File: config.mk
export PLATFORM = ihp-sg13g2
export DESIGN_NAME = stack_arbiter_flat
export DESIGN_NICKNAME = d
export VERILOG_FILES = /design/src/rtl/stack_arb_pkg.sv /design/src/rtl/stack_arbiter_if.sv /design/src/rtl/stack_arbiter_lifo_store.sv /design/src/rtl/stack_arbiter.sv /design/src/flat_wrapper.sv
export SDC_FILE = /design/constraint.sdc
export NUM_CORES = 1
export LEC_CHECK = 0
export ABC_AREA = 1
export BUFFER_PORTS_ARGS = -buffer_cell sg13g2_buf_4
export CORE_UTILIZATION = 40
export DETAILED_ROUTE_END_ITERATION = 12
export PLACE_DENSITY = 0.55
export REMOVE_ABC_BUFFERS = 1
export SYNTH_ARGS = -nofsm -noshare
export SYNTH_HDL_FRONTEND = slang
export SYNTH_HIERARCHICAL = 1
export SYNTH_SLANG_ARGS = --single-unit
File: constraint.sdc
create_clock -name clk -period 2.25 [get_ports clk]
set_clock_uncertainty 0.2 [all_clocks]
set_input_delay 0.1125 -clock clk [delete_from_list [all_inputs] [get_ports clk]]
set_output_delay 0.1125 -clock clk [all_outputs]
set_load 0.01 [all_outputs]
File: src/rtl/stack_arb_pkg.sv
// Shared types and constants for the two-requester LIFO arbiter
// (stack_arbiter, lifo_store, stack_arbiter_if).
package stack_arb_pkg;

  typedef enum logic [1:0] {
    ST_IDLE = 2'd0,
    ST_EXEC = 2'd1,
    ST_RESP = 2'd2
  } state_t;

  localparam logic OP_PUSH = 1'b1;
  localparam logic OP_POP  = 1'b0;

endpackage

File: src/rtl/stack_arbiter_if.sv
// Request/response bundle between two requester engines and stack_arbiter.
// The arbiter side uses the slave modport; the requester side uses master.
interface stack_arbiter_if #(
  parameter int B = 8,
  parameter int W = 4
);
  logic [1:0]   req;
  logic [1:0]   op;
  logic [B-1:0] wdata0;
  logic [B-1:0] wdata1;
  logic [1:0]   gnt;
  logic [1:0]   done;
  logic [B-1:0] rdata;
  logic         err;
  logic         full;
  logic         empty;

  modport master (
    output req, op, wdata0, wdata1,
    input  gnt, done, rdata, err, full, empty
  );

  modport slave (
    input  req, op, wdata0, wdata1,
    output gnt, done, rdata, err, full, empty
  );
endinterface

File: src/rtl/stack_arbiter_lifo_store.sv
// lifo_store: stack memory plus occupancy counter with registered full/empty
// and registered pop data. Overflowing pushes and underflowing pops are ignored.
module lifo_store #(
  parameter int B = 8,
  parameter int W = 4
) (
  input  logic         clk,
  input  logic         reset_n,
  input  logic         wr_en,
  input  logic         rd_en,
  input  logic [B-1:0] wdata,
  output logic [B-1:0] rdata,
  output logic [W:0]   level,
  output logic         full,
  output logic         empty
);

  localparam logic [W:0] DEPTH = (W+1)'(2**W);

  logic [B-1:0] mem [2**W];
  logic [W:0]   level_nxt;
  logic [W:0]   level_m1;
  logic         do_push;
  logic         do_pop;

  assign do_push  = wr_en & ~full;
  assign do_pop   = rd_en & ~empty;
  assign level_m1 = level - (W+1)'(1);

  always_comb begin
    level_nxt = level;
    if (do_push)
      level_nxt = level + (W+1)'(1);
    else if (do_pop)
      level_nxt = level_m1;
  end

  // Flags are derived from the next level so they line up with the new occupancy
  always_ff @(posedge clk or negedge reset_n) begin
    if (!reset_n) begin
      level <= '0;
      full  <= 1'b0;
      empty <= 1'b1;
      rdata <= '0;
    end else begin
      level <= level_nxt;
      full  <= (level_nxt == DEPTH);
      empty <= (level_nxt == '0);
      if (rd_en)
        rdata <= do_pop ? mem[level_m1[W-1:0]] : '0;
    end
  end

  // Contents survive reset; only the occupancy counter is cleared
  always_ff @(posedge clk) begin
    if (do_push)
      mem[level[W-1:0]] <= wdata;
  end

endmodule

File: src/rtl/stack_arbiter.sv
// stack_arbiter: round-robin arbitration of two requesters onto one LIFO via an
// IDLE/EXEC/RESP sequencer. Define STACK_ARB_LEVEL_EN to expose the level port.
module stack_arbiter
  import stack_arb_pkg::*;
#(
  parameter int B = 8,
  parameter int W = 4
) (
  input  logic clk,
  input  logic reset_n,
`ifdef STACK_ARB_LEVEL_EN
  output logic [W:0] level,
`endif
  stack_arbiter_if.slave bus
);

  state_t       state_p0, state_nxt;
  logic         idx_p1, idx_nxt;
  logic         op_p1, op_nxt;
  logic [B-1:0] wdata_p1, wdata_nxt;
  logic         rr_last, rr_last_nxt;
  logic [1:0]   gnt_p1, gnt_nxt;
  logic [1:0]   done_p2, done_nxt;
  logic         err_p2, err_nxt;
  logic         win;

  logic         wr_en;
  logic         rd_en;
  logic [B-1:0] st_rdata;
  logic [W:0]   st_level;
  logic         st_full;
  logic         st_empty;

  always_comb begin
    state_nxt   = state_p0;
    idx_nxt     = idx_p1;
    op_nxt      = op_p1;
    wdata_nxt   = wdata_p1;
    rr_last_nxt = rr_last;
    gnt_nxt     = 2'b00;
    done_nxt    = 2'b00;
    err_nxt     = 1'b0;
    win         = 1'b0;
    case (state_p0)
      ST_IDLE: begin
        if (bus.req != 2'b00) begin
          // Contention goes to whoever was not served last
          win       = (bus.req == 2'b11) ? ~rr_last : bus.req[1];
          idx_nxt   = win;
          op_nxt    = bus.op[win];
          wdata_nxt = win ? bus.wdata1 : bus.wdata0;
          gnt_nxt   = win ? 2'b10 : 2'b01;
          state_nxt = ST_EXEC;
        end
      end
      ST_EXEC: begin
        done_nxt  = idx_p1 ? 2'b10 : 2'b01;
        err_nxt   = (op_p1 == OP_PUSH) ? st_full : st_empty;
        state_nxt = ST_RESP;
      end
      ST_RESP: begin
        rr_last_nxt = idx_p1;
        state_nxt   = ST_IDLE;
      end
      default: state_nxt = ST_IDLE;
    endcase
  end

  // Stage p0 -> p1: request latch in IDLE, grant registered for EXEC
  always_ff @(posedge clk or negedge reset_n) begin
    if (!reset_n) begin
      state_p0 <= ST_IDLE;
      idx_p1   <= 1'b0;
      op_p1    <= OP_POP;
      rr_last  <= 1'b1;
      gnt_p1   <= 2'b00;
      done_p2  <= 2'b00;
      err_p2   <= 1'b0;
    end else begin
      state_p0 <= state_nxt;
      idx_p1   <= idx_nxt;
      op_p1    <= op_nxt;
      rr_last  <= rr_last_nxt;
      gnt_p1   <= gnt_nxt;
      done_p2  <= done_nxt;
      err_p2   <= err_nxt;
    end
  end

  always_ff @(posedge clk) begin
    wdata_p1 <= wdata_nxt;
  end

  // Stage p1 -> p2: the store performs the op at the end of EXEC
  assign wr_en = (state_p0 == ST_EXEC) && (op_p1 == OP_PUSH);
  assign rd_en = (state_p0 == ST_EXEC) && (op_p1 == OP_POP);

  lifo_store #(.B(B), .W(W)) u_store (
    .clk     (clk),
    .reset_n (reset_n),
    .wr_en   (wr_en),
    .rd_en   (rd_en),
    .wdata   (wdata_p1),
    .rdata   (st_rdata),
    .level   (st_level),
    .full    (st_full),
    .empty   (st_empty)
  );

  assign bus.gnt   = gnt_p1;
  assign bus.done  = done_p2;
  assign bus.err   = err_p2;
  assign bus.rdata = ((done_p2 != 2'b00) && (op_p1 == OP_POP)) ? st_rdata : '0;
  assign bus.full  = st_full;
  assign bus.empty = st_empty;

`ifdef STACK_ARB_LEVEL_EN
  assign level = st_level;
`else
  logic unused_level;
  assign unused_level = ^st_level;
`endif

endmodule

File: src/flat_wrapper.sv
// flat-port wrapper written by rule: the top's interface ports become plain ports
module stack_arbiter_flat import stack_arb_pkg::*;
#(
  parameter int B = 8,
  parameter int W = 4
)
  (clk, reset_n, bus_req, bus_op, bus_wdata0, bus_wdata1, bus_gnt, bus_done, bus_rdata, bus_err, bus_full, bus_empty);
  stack_arbiter_if #(.B(B), .W(W)) bus_i ();
  input  logic clk;
  input  logic reset_n;
  input wire logic [$bits(bus_i.req)-1:0] bus_req;
  input wire logic [$bits(bus_i.op)-1:0] bus_op;
  input wire logic [$bits(bus_i.wdata0)-1:0] bus_wdata0;
  input wire logic [$bits(bus_i.wdata1)-1:0] bus_wdata1;
  output wire logic [$bits(bus_i.gnt)-1:0] bus_gnt;
  output wire logic [$bits(bus_i.done)-1:0] bus_done;
  output wire logic [$bits(bus_i.rdata)-1:0] bus_rdata;
  output wire logic [$bits(bus_i.err)-1:0] bus_err;
  output wire logic [$bits(bus_i.full)-1:0] bus_full;
  output wire logic [$bits(bus_i.empty)-1:0] bus_empty;
  assign bus_i.req = bus_req;
  assign bus_i.op = bus_op;
  assign bus_i.wdata0 = bus_wdata0;
  assign bus_i.wdata1 = bus_wdata1;
  assign bus_gnt = bus_i.gnt;
  assign bus_done = bus_i.done;
  assign bus_rdata = bus_i.rdata;
  assign bus_err = bus_i.err;
  assign bus_full = bus_i.full;
  assign bus_empty = bus_i.empty;
  stack_arbiter #(.B(B), .W(W)) u_core (.clk(clk), .reset_n(reset_n), .bus(bus_i));
endmodule
==> reports/results.ini, run 1 <==
[die]
nWellTaps=0
die_w_um=226
coreArea_um2=35900
initial_core_util_pct=40.4
pin_count=37
fp.dieArea_um2=50900
row_count=50
dieHeight_um=226

[critical_path]
startpoint_type=register
worstSetupPathType=reg -> reg
startpoint=u_core/state_p0[0]
cp_max_fo=7
r2r_start=u_core/state_p0[0]
critPathArrivalTime_ns=1.81
required_ns=2.29
cp-end-kind=register

[clocking]
cts_tree=built
clk_latency_ns=0.38
clk_path_buf_depth=3
clkTransAtPathRegs_ns=0.02
cts_setup_buffers=0
root_buffer=buf_8
post_cts_resize_count=0
cts_made_buffers=49
cts_max_level=5
clkSinkCount=161

[layout]
diodes=0
regArea_um2=7890
multi_input_area_um2=5630
nFillCells=2127
drive_gt1_share_pct=10.0
area_growth_pct=23.2
fin_nets=1258

[route]
wl_per_cell_um=24.3
dr.first_iter.drc_count=251
drt-pass1-iter-count=4
vias=6780
vias_per_cell=5.49
drc=0
drt-total-wl_um=30000
ant_nets=0

[placed_design]
post-place-ws_ns=0.467
dp_hpwl_um=22900
gp_congestion=0.471
io_buffers=36

[run]
cap_violations=0

[sta]
rsz0062_at_grt=false
drv_fanout=1
drv_slew=0
period_minus_slack_ns=1.78
final-setup-viol-count=0
tightest_slew_ns=0.425
relSlewSlack_pct=83.1
clock.fmax_mhz=563
fin_tns_setup_ns=0
hold_viol=0
finalCritPeriodShare_pct=79.0
setup_ws_ns=0.473

[grt]
grtUsageTotal_pct=8.04
overflow=0
grt_max_degree=17
antenna_found_initial=0
first_global_vias=7015
grt_pass1_wl_um=46500

[min_path]
min-delay-start=bus_req[1]
holdCritPathClass=in -> reg

[synth]
syn-cell-area_um2=14500
synth_compound_area_share_pct=8.40
synth-simple-area-share_pct=30.1
syn_avg_cell_area_um2=15.2
synth_cell_types=25
synth_comb_area_leader=simple AND/OR/NAND/NOR gates
ys_ff_latch=161
synthXorXnorAreaFrac_pct=0.300
synth_cells=956
ys_seq_area_share_pct=54.3
synthMuxAreaShare_pct=0
yosys_warnings=5

[run_status]
status=complete, but fails checks
failed_checks=max-fanout violations

[power_and_ir_drop]
cellLeakagePower_uw=1.22
power_density_nw_per_um2=663
ir_drop_mv=26.0

where the power goes:
part / internal, uW / switching, uW / total (uW)
Clock: 2110 / 957 / 3070
Combinational: 1020 / 1950 / 2970
Sequential: 5390 / 434 / 5830
Total: 8520 / 3340 / 11900
worst max-delay path, cell delays in order (launching register included):
cell and delay [ns]:
dfrbpq_1 0.19, inv_4 0.04, nor3_1 0.17, nand2b_1 0.29, nor2_2 0.26, nand2_2 0.16, o21ai_1 0.09, xnor2_1 0.12
nor3_1 0.12
state kept, by name, summed over array words and instances, names as in the netlist, 2 cells and up:
name                  cells
u_core/bus.done           2
u_core/bus.gnt            2
u_core/state_p0           2
u_core/u_store/level      5
u_core/u_store/mem      128
u_core/u_store/rdata      8
u_core/wdata_p1           8
worst paths after layout:
path                       depth (start not counted)                       end  slack [ns]
min in group asynchronous                          2            u_core/bus.err        0.09
max                                                8       u_core/u_store/full        0.47
min reg2reg                                        2  u_core/u_store/mem[9][0]        0.09
max reg2reg                                        8       u_core/u_store/full        0.47
max in group asynchronous                          4   u_core/u_store/level[0]        1.14
min                                                5         u_core/bus.gnt[1]        0.04
cells in the final DEF, fill, tap and decap left out:
cell type	Yosys	routed
dfrbpq_1	161	161
nand2b_1	1	1
tiehi	2	136
dlygate4sd3_1	0	26
nand3_1	100	100
a21o_1	1	1
nor2b_2	2	2
xnor2_1	3	3
buf_8	9	33
nor2_1	38	38
nor2b_1	11	11
nand2_1	370	370
and2_1	1	1
inv_4	3	3
buf_4	17	36
buf_16	0	16
nand2_2	20	20
nor2_2	8	8
inv_1	35	36
buf_2	17	1
o21ai_1	132	132
nand2b_2	1	1
inv_8	1	1
nor3_1	4	4
buf_1	15	90
inv_2	3	3
a21oi_1	1	1
cell usage after synthesis, drive strengths merged:
master	count	share of area, %
nor2b	13	0.86
inv	42	1.8
nor3	4	0.25
a21o	1	0.087
a21oi	1	0.062
nor2	46	2.5
nand2	390	20
o21ai	132	8.2
buf	58	5.0
and2	1	0.062
nand3	100	6.2
nand2b	2	0.16
xnor2	3	0.30
tiehi	2	0.10
dfrbpq	161	54
cells by family (layout without fill, tap and decap cells):
kind of cell    Yosys count  count (layout)
other cells               2             136
buf+inv                 100             245
simple gates            556             556
compound gates          134             134
flops                   161             161
xor+xnor                  3               3
cell type report:
type	instances	area share [%]
sequential	161	44.1
tie	136	5.52
clock inverter	1	0.0304
timing repair buffer	153	9.00
multi-input combinational	693	31.5
inverter	42	1.47
clock buffer	49	8.41
through the flow:
stage | area, um2 | power, uW | util (%) | hold slack (ns) | std cells
2_1_floorplan | 14800 | 7490 | - | 0.00951 | 1032
3_3_place_gp | 16000 | 8760 | 44.4 | 0.0776 | 1159
3_5_place_dp | 16000 | 8770 | 44.4 | 0.0812 | 1159
4_1_cts | 17900 | 11900 | 49.8 | 0.0179 | 1235
5_1_grt | 17900 | 12500 | 49.8 | 0.0315 | 1235
6_report | 17900 | 11900 | 49.8 | 0.0434 | 1235
what timing repair did:
item,CTS,global route
hold buffers,26,0
setup endpoints to repair,0,0
endpoints found under the hold margin,30,0
routing by layer:
| metal | global-route usage, % | wire, um | part of all wire [%] | vias up |
|---|---|---|---|---|
| Metal5 | 0 | 0 | 0 | - |
| Metal2 | 19.0 | 15800 | 53 | 3079 |
| Metal3 | 13.7 | 13800 | 46 | 79 |
| Metal1 | - | - | - | 3622 |
| Metal4 | 0 | 418 | 1.4 | 0 |
No activity file was read; power rests on OpenSTA's default activity.
==> run 2: changes to the inputs <==
--- a/config.mk
+++ b/config.mk
@@ -5,11 +5,11 @@
 export SDC_FILE = /design/constraint.sdc
 export NUM_CORES = 1
 export LEC_CHECK = 0
-export ABC_AREA = 1
+export ABC_AREA = 0
 export BUFFER_PORTS_ARGS = -buffer_cell sg13g2_buf_4
 export CORE_UTILIZATION = 40
 export DETAILED_ROUTE_END_ITERATION = 12
-export PLACE_DENSITY = 0.55
+export PLACE_DENSITY = 0.58
 export REMOVE_ABC_BUFFERS = 1
 export SYNTH_ARGS = -nofsm -noshare
 export SYNTH_HDL_FRONTEND = slang
==> constraint.sdc (replaced) <==
create_clock -name clk -period 1.55 [get_ports clk]
set_clock_uncertainty 0.2 [all_clocks]
set_input_delay 0.0775 -clock clk [delete_from_list [all_inputs] [get_ports clk]]
set_output_delay 0.0775 -clock clk [all_outputs]
set_load 0.01 [all_outputs]
==> reports/results.ini, run 2 <==
[min_path]
holdCritPathClass=in -> async

[run_status]
status=complete, but fails checks
failed_checks=max-fanout violations

[route]
vias_per_cell=6.02  ; +9.7%
drc=0  ; unchanged
wl_per_cell_um=30.3  ; +25%
dr.first_iter.drc_count=301  ; +20%
metal3WireLength_um=12900  ; -6.7%
ant_nets=0  ; unchanged
vias=5719  ; -16%
wl_metal4_um=719  ; +72%
drt-pass1-iter-count=4  ; unchanged
routedLengthmetal2_um=15100  ; -3.9%
drt-total-wl_um=28800  ; -4.0%

[sta]
final-setup-viol-count=0  ; unchanged
finalCritPeriodShare_pct=95.7  ; +17 points
clock.fmax_mhz=674  ; +20%
drv_slew=0  ; unchanged
fin_tns_setup_ns=0  ; unchanged
relSlewSlack_pct=87.0  ; +3.9 points
period_minus_slack_ns=1.48  ; -0.295 ns
tightest_slew_ns=0.327  ; -0.0981 ns
setup_ws_ns=0.0672  ; -0.405 ns
whs_ns=0.0853  ; +0.0419 ns
hold_viol=0  ; unchanged
drv_fanout=1  ; unchanged
rsz0062_at_grt=false

[critical_path]
r2r_start=u_core/state_p0[1]
worstSetupPathType=reg -> reg
reg2reg_slack_ns=0.07  ; -0.41 ns
required_ns=1.60  ; -0.69 ns
timing.rr.end=u_core/wdata_p1[3]
cp_max_fo=8  ; +1
startpoint_type=register
r2r_cells=6  ; -2
critPathArrivalTime_ns=1.53  ; -0.28 ns
cp-end-kind=register

[placed_design]
io_buffers=36  ; unchanged
gp_congestion=0.451  ; -4.1%
dp_hpwl_um=21400  ; -6.6%
post-place-ws_ns=0.0113  ; -0.456 ns

[synth]
synth_ff_type=dfrbpq_1
synth_cells=668  ; -30%
synthTopCellsByArea=dfrbpq_1 (56%), mux2_1 (21%), a22oi_1 (3.1%), nor2_1 (2.2%), o21ai_1 (2.0%)
syn_avg_cell_area_um2=21.2  ; +40%
synth_cell_types=34  ; +36%
yosys_warnings=5  ; unchanged
ys_ff_latch=161  ; unchanged
synth_top_area_share_pct=55.7  ; +1.4 points
syn-cell-area_um2=14200  ; -2.4%
yosysMostFrequentCell=mux2_1
ys_seq_area_share_pct=55.7  ; +1.4 points
synth_common_cells=mux2_1 (164), dfrbpq_1 (161), nor2_1 (42), a22oi_1 (40), o21ai_1 (31)
post-synth-top-area-cell=dfrbpq_1

[die]
nWellTaps=0  ; unchanged
die_w_um=223  ; -1.0%
initial_core_util_pct=40.7  ; +0.33 points
pin_count=37  ; unchanged
fp.dieArea_um2=49800  ; -2.1%
row_count=49  ; -2.0%
dieHeight_um=223  ; -1.0%
coreArea_um2=34800  ; -3.2%

[layout]
fin_nets=973  ; -23%
final_cell_mix=mux2_1 (164), dfrbpq_1 (160), tiehi (136), buf_1 (67), buf_8 (46)
drive_gt1_share_pct=13.8  ; +3.7 points
final_common_cell=mux2_1
largest_register_ffs=128  ; unchanged
nFillCells=1860  ; -13%
fin_util_pct=51.7  ; +1.9 points
area_growth_pct=26.8
diodes=0  ; unchanged

[grt]
overflow=0  ; unchanged
grt_max_degree=17  ; unchanged
antenna_found_initial=0  ; unchanged
grtUsageTotal_pct=7.89  ; -0.16 points
first_global_vias=6085  ; -13%
grt_pass1_wl_um=43700  ; -6.0%

[clocking]
clkSinkCount=161  ; unchanged
clk_path_buf_depth=3  ; unchanged
clk_latency_ns=0.37  ; about the same
clkTransAtPathRegs_ns=0.03  ; about the same
cts_tree=built
cts_max_level=5  ; unchanged
cts_made_buffers=49  ; unchanged
root_buffer=buf_8

[power_and_ir_drop]
swShare_pct=25.0  ; -3.1 points
p_total_uw=17800  ; +50%
ir_drop_mv=42.2  ; +62%
power_density_nw_per_um2=991  ; +49%
p_sw_uw=4450  ; +33%
internal_power_uw=13300  ; +57%
comb_power_share_pct=25.7  ; +0.7 points
pwr-share-seq_pct=49.3  ; +0.2 points
clock_power_share_pct=25.0  ; -0.8 points
cellLeakagePower_uw=1.19  ; -2.8%

[run]
cap_violations=0  ; unchanged

-- run 2: worst max path at each step --
stage                                 to                     from  depth (start not counted)  slack [ns]
5_1_grt             u_core/u_store/empty       u_core/state_p0[0]                          8       0.003
4_1_cts          u_core/u_store/rdata[1]       u_core/state_p0[0]                          8        0.03
3_5_place_dp   u_core/u_store/mem[13][6]       u_core/state_p0[0]                          8        0.01
2_1_floorplan   u_core/u_store/mem[8][0]  u_core/u_store/level[0]                          3       -1.04
3_3_place_gp    u_core/u_store/mem[5][3]       u_core/state_p0[0]                          8        0.02
6_report              u_core/wdata_p1[3]       u_core/state_p0[1]                          6        0.07
-- run 2: logic make-up after synthesis --
logic type	count (synthesis)	share of synthesized area [%]
xor+xnor	7	0.717
buf+inv	85	5.50
compound gates	107	8.00
flops	161	55.7
simple gates	142	8.98
mux	164	21.0
other cells	2	0.102
-- run 2: critical path, cell delays in order, from the launching register on --
cell and delay, ns:
dfrbpq_1 0.17, buf_1 0.09, or2_1 0.15, buf_1 0.16
a221oi_1 0.12, a22oi_1 0.08, dlygate4sd3_1 0.39
-- run 2: layer usage --
metal,vias to the layer above,share of wire (%),track usage [%]
Metal3,131,45,12.7
Metal4,2,2.5,0
Metal2,2668,53,19.4
Metal5,-,0.094,0
Metal1,2918,-,-
-- run 2: metrics by stage --
stage / cell area [um2] / cells
floorplan: 14500 / 737
global placement: 15900 / 870
detailed placement: 15900 / 870
CTS: 17900 / 948
global route: 18000 / 950
finish: 18000 / 950
-- run 2: final cells by class --
type / count / area (um2) / area share, %
Clock buffer: 49 / 1500 / 8.37
Clock inverter: 1 / 5.44 / 0.0303
Inverter: 20 / 114 / 0.636
Multi-Input combinational cell: 420 / 5500 / 30.6
Sequential cell: 161 / 7890 / 43.9
Tie cell: 136 / 987 / 5.49
Timing Repair Buffer: 163 / 1960 / 10.9
-- run 2: what timing repair did --
item | CTS | global route
endpoints found under the hold margin | 35 | 0
hold buffers | 28 | 0
endpoints found under the setup margin | 2 | 69
pin swaps | 0 | 1
resized for setup | 1 | 12
setup buffers | 0 | 2
-- run 2: power by group through the flow --
stage                     clock network, uW  logic (uW)  registers [uW]
after global placement                    0        4340            8760
final                                  4450        4580            8780
after CTS                              4490        4530            8790
after detailed placement                  0        4380            8830
after floorplan                           0        2540            8800
after global routing                   4680        4980            8920
==> run 3: changes to the inputs <==
--- a/config.mk
+++ b/config.mk
@@ -9,6 +9,7 @@
 export BUFFER_PORTS_ARGS = -buffer_cell sg13g2_buf_4
 export CORE_UTILIZATION = 40
 export DETAILED_ROUTE_END_ITERATION = 12
+export MAX_ROUTING_LAYER = Metal4
 export PLACE_DENSITY = 0.58
 export REMOVE_ABC_BUFFERS = 1
 export SYNTH_ARGS = -nofsm -noshare
==> constraint.sdc (replaced) <==
create_clock -name clk -period 1.55 [get_ports clk]
set_clock_uncertainty 0.2 [all_clocks]
set_input_delay 0.31 -clock clk [delete_from_list [all_inputs] [get_ports clk]]
set_output_delay 0.31 -clock clk [all_outputs]
set_load 0.01 [all_outputs]
==> reports/results.ini, run 3 (same netlist as run 2, synthesis figures left out) <==
[run_status]
status=complete, but fails checks
failed_checks=max-fanout violations

[clocking]
cts_made_buffers=49  ; unchanged
clkSinkCount=161  ; unchanged
clk_latency_ns=0.37  ; about the same
cts_tree=built
clk_path_buf_depth=3  ; unchanged
cts_max_level=5  ; unchanged
root_buffer=buf_8
clkTransAtPathRegs_ns=0.03  ; about the same

[placed_design]
post-place-ws_ns=0.00977  ; -0.00152 ns
io_buffers=36  ; unchanged
dp_hpwl_um=21200  ; -0.85%
gp_congestion=0.556  ; +23%

[critical_path]
cp_cell_sequence=nand2b_1 -> nor2_2 -> nor2b_2 -> buf_2 -> and4_1 -> a21oi_1 -> xnor2_1 -> or2_1
worstSetupPathType=reg -> reg
worst-path-buf-inv=1  ; -2
required_ns=1.60  ; about the same
critPathSlowestCell=and4_1
crit_family=simple AND/OR/NAND/NOR gates
startpoint=u_core/state_p0[0]
cp_max_fo=6  ; -2
r2r_start=u_core/state_p0[0]
max_stage_delay_ns=0.22  ; -0.17 ns
cp-end-kind=register
critPathArrivalTime_ns=1.56  ; +0.03 ns
startpoint_type=register

[power_and_ir_drop]
clock_power_share_pct=25.0  ; about the same
ir_drop_mv=22.6  ; -46%
cellLeakagePower_uw=1.19  ; +0.59%
p_sw_uw=4420  ; -0.73%
swShare_pct=25.0  ; -0.064 points
p_total_uw=17700  ; -0.48%
pwr-share-seq_pct=49.5  ; +0.2 points
power_density_nw_per_um2=996  ; +0.54%
internal_power_uw=13300  ; -0.39%
comb_power_share_pct=25.5  ; -0.2 points

[layout]
nFillCells=1897  ; +2.0%
fin_nets=958  ; -1.5%
diodes=0  ; unchanged
final_cell_mix=mux2_1 (164), dfrbpq_1 (160), tiehi (136), buf_1 (65), buf_8 (50)
largest_register_ffs=128  ; unchanged
drive_gt1_share_pct=14.7  ; +0.86 points
fin_util_pct=51.2  ; -0.52 points
final_common_cell=mux2_1
area_growth_pct=25.6

[sta]
hold_viol=0  ; unchanged
whs_ns=0.0623  ; -0.0230 ns
tightest_slew_ns=0.327  ; -0.000114 ns
relSlewSlack_pct=87.0  ; about the same
clock.fmax_mhz=665  ; -1.4%
drv_fanout=1  ; unchanged
drv_slew=0  ; unchanged
period_minus_slack_ns=1.50  ; +0.0211 ns
rsz0062_at_grt=true
finalCritPeriodShare_pct=97.0  ; +1.4 points
final-setup-viol-count=0  ; unchanged
setup_ws_ns=0.0460  ; -0.0211 ns

[die]
dieHeight_um=223  ; unchanged
fp.dieArea_um2=49800  ; unchanged
initial_core_util_pct=40.7  ; unchanged
nWellTaps=0  ; unchanged
coreArea_um2=34800  ; unchanged
row_count=49  ; unchanged
die_w_um=223  ; unchanged
pin_count=37  ; unchanged

[grt]
first_global_vias=6024  ; -1.0%
grtUsageTotal_pct=10.6  ; +2.7 points
antenna_found_initial=0  ; unchanged
overflow=0  ; unchanged
grt_pass1_wl_um=42800  ; -2.0%
grt_max_degree=17  ; unchanged

[route]
dr.first_iter.drc_count=197  ; -35%
wl_per_cell_um=30.1  ; -0.49%
ant_nets=0  ; unchanged
vias_per_cell=5.93  ; -1.4%
drt-total-wl_um=28200  ; -2.1%
drt-pass1-iter-count=4  ; unchanged
drc=0  ; unchanged
vias=5548  ; -3.0%

[min_path]
holdCritPathClass=in -> reg
min-delay-start=bus_req[0]

[run]
cap_violations=0  ; unchanged

## run 3: per-layer routing
layer | part of all wire (%) | global-route usage, % | wire length [um] | up-vias
Metal1 | - | - | - | 2888
Metal2 | 52 | 18.4 | 14800 | 2573
Metal5 | 0 | - | 0 | -
Metal4 | 1.8 | 0 | 496 | 0
Metal3 | 46 | 12.8 | 12900 | 87
## run 3: tightest hold or removal path, cell delays in order
cell and delay, ns:
buf_4 0.06, inv_1 0.04, a221oi_1 0.08, a22oi_1 0.07
## run 3: metrics by stage
stage | TNS (ns) | area (um2) | instances
2_1_floorplan | -92.17 | 14500 | 737
5_1_grt | -0.154 | 17800 | 935
4_1_cts | 0 | 17700 | 933
3_3_place_gp | 0 | 15900 | 870
3_5_place_dp | 0 | 15900 | 870
6_report | 0 | 17800 | 935
## run 3: final timing paths
| kind | slack, ns | endpoint | depth (start not counted) |
|---|---|---|---|
| worst max-delay path | 0.05 | u_core/u_store/empty | 8 |
| min in group asynchronous | 0.32 | u_core/bus.err | 2 |
| max in group asynchronous | 0.51 | u_core/u_store/level[1] | 3 |
| worst max register to register | 0.05 | u_core/u_store/empty | 8 |
| worst min-delay path | 0.06 | u_core/op_p1 | 4 |
| worst min register to register | 0.09 | u_core/bus.done[0] | 1 |
## run 3: timing repair
| action | 4_1_cts | 5_1_grt |
|---|---|---|
| endpoints found under the hold margin | 14 | 0 |
| gates resized for setup | 1 | 21 |
| hold buffers | 12 | 0 |
| pin swaps | 1 | 2 |
| setup buffers | 1 | 2 |
| setup endpoints to repair | 18 | 127 |
## run 3: power groups by stage
stage / registers, uW / clock network (uW) / logic [uW]
finish: 8770 / 4430 / 4530
floorplan: 8800 / 0 / 2540
detailed placement: 8820 / 0 / 4380
global route: 8910 / 4660 / 4930
CTS: 8780 / 4480 / 4460
global placement: 8770 / 0 / 4340
## run 3: area by class of cell
class / count / area [um2] / area share [%]
clock buffer: 49 / 1500 / 8.46
clock inverter: 1 / 5.44 / 0.0306
inverter: 20 / 114 / 0.643
multi-input combinational: 420 / 5510 / 31.0
sequential: 161 / 7890 / 44.4
tie: 136 / 987 / 5.55
timing repair buffer: 148 / 1770 / 9.96
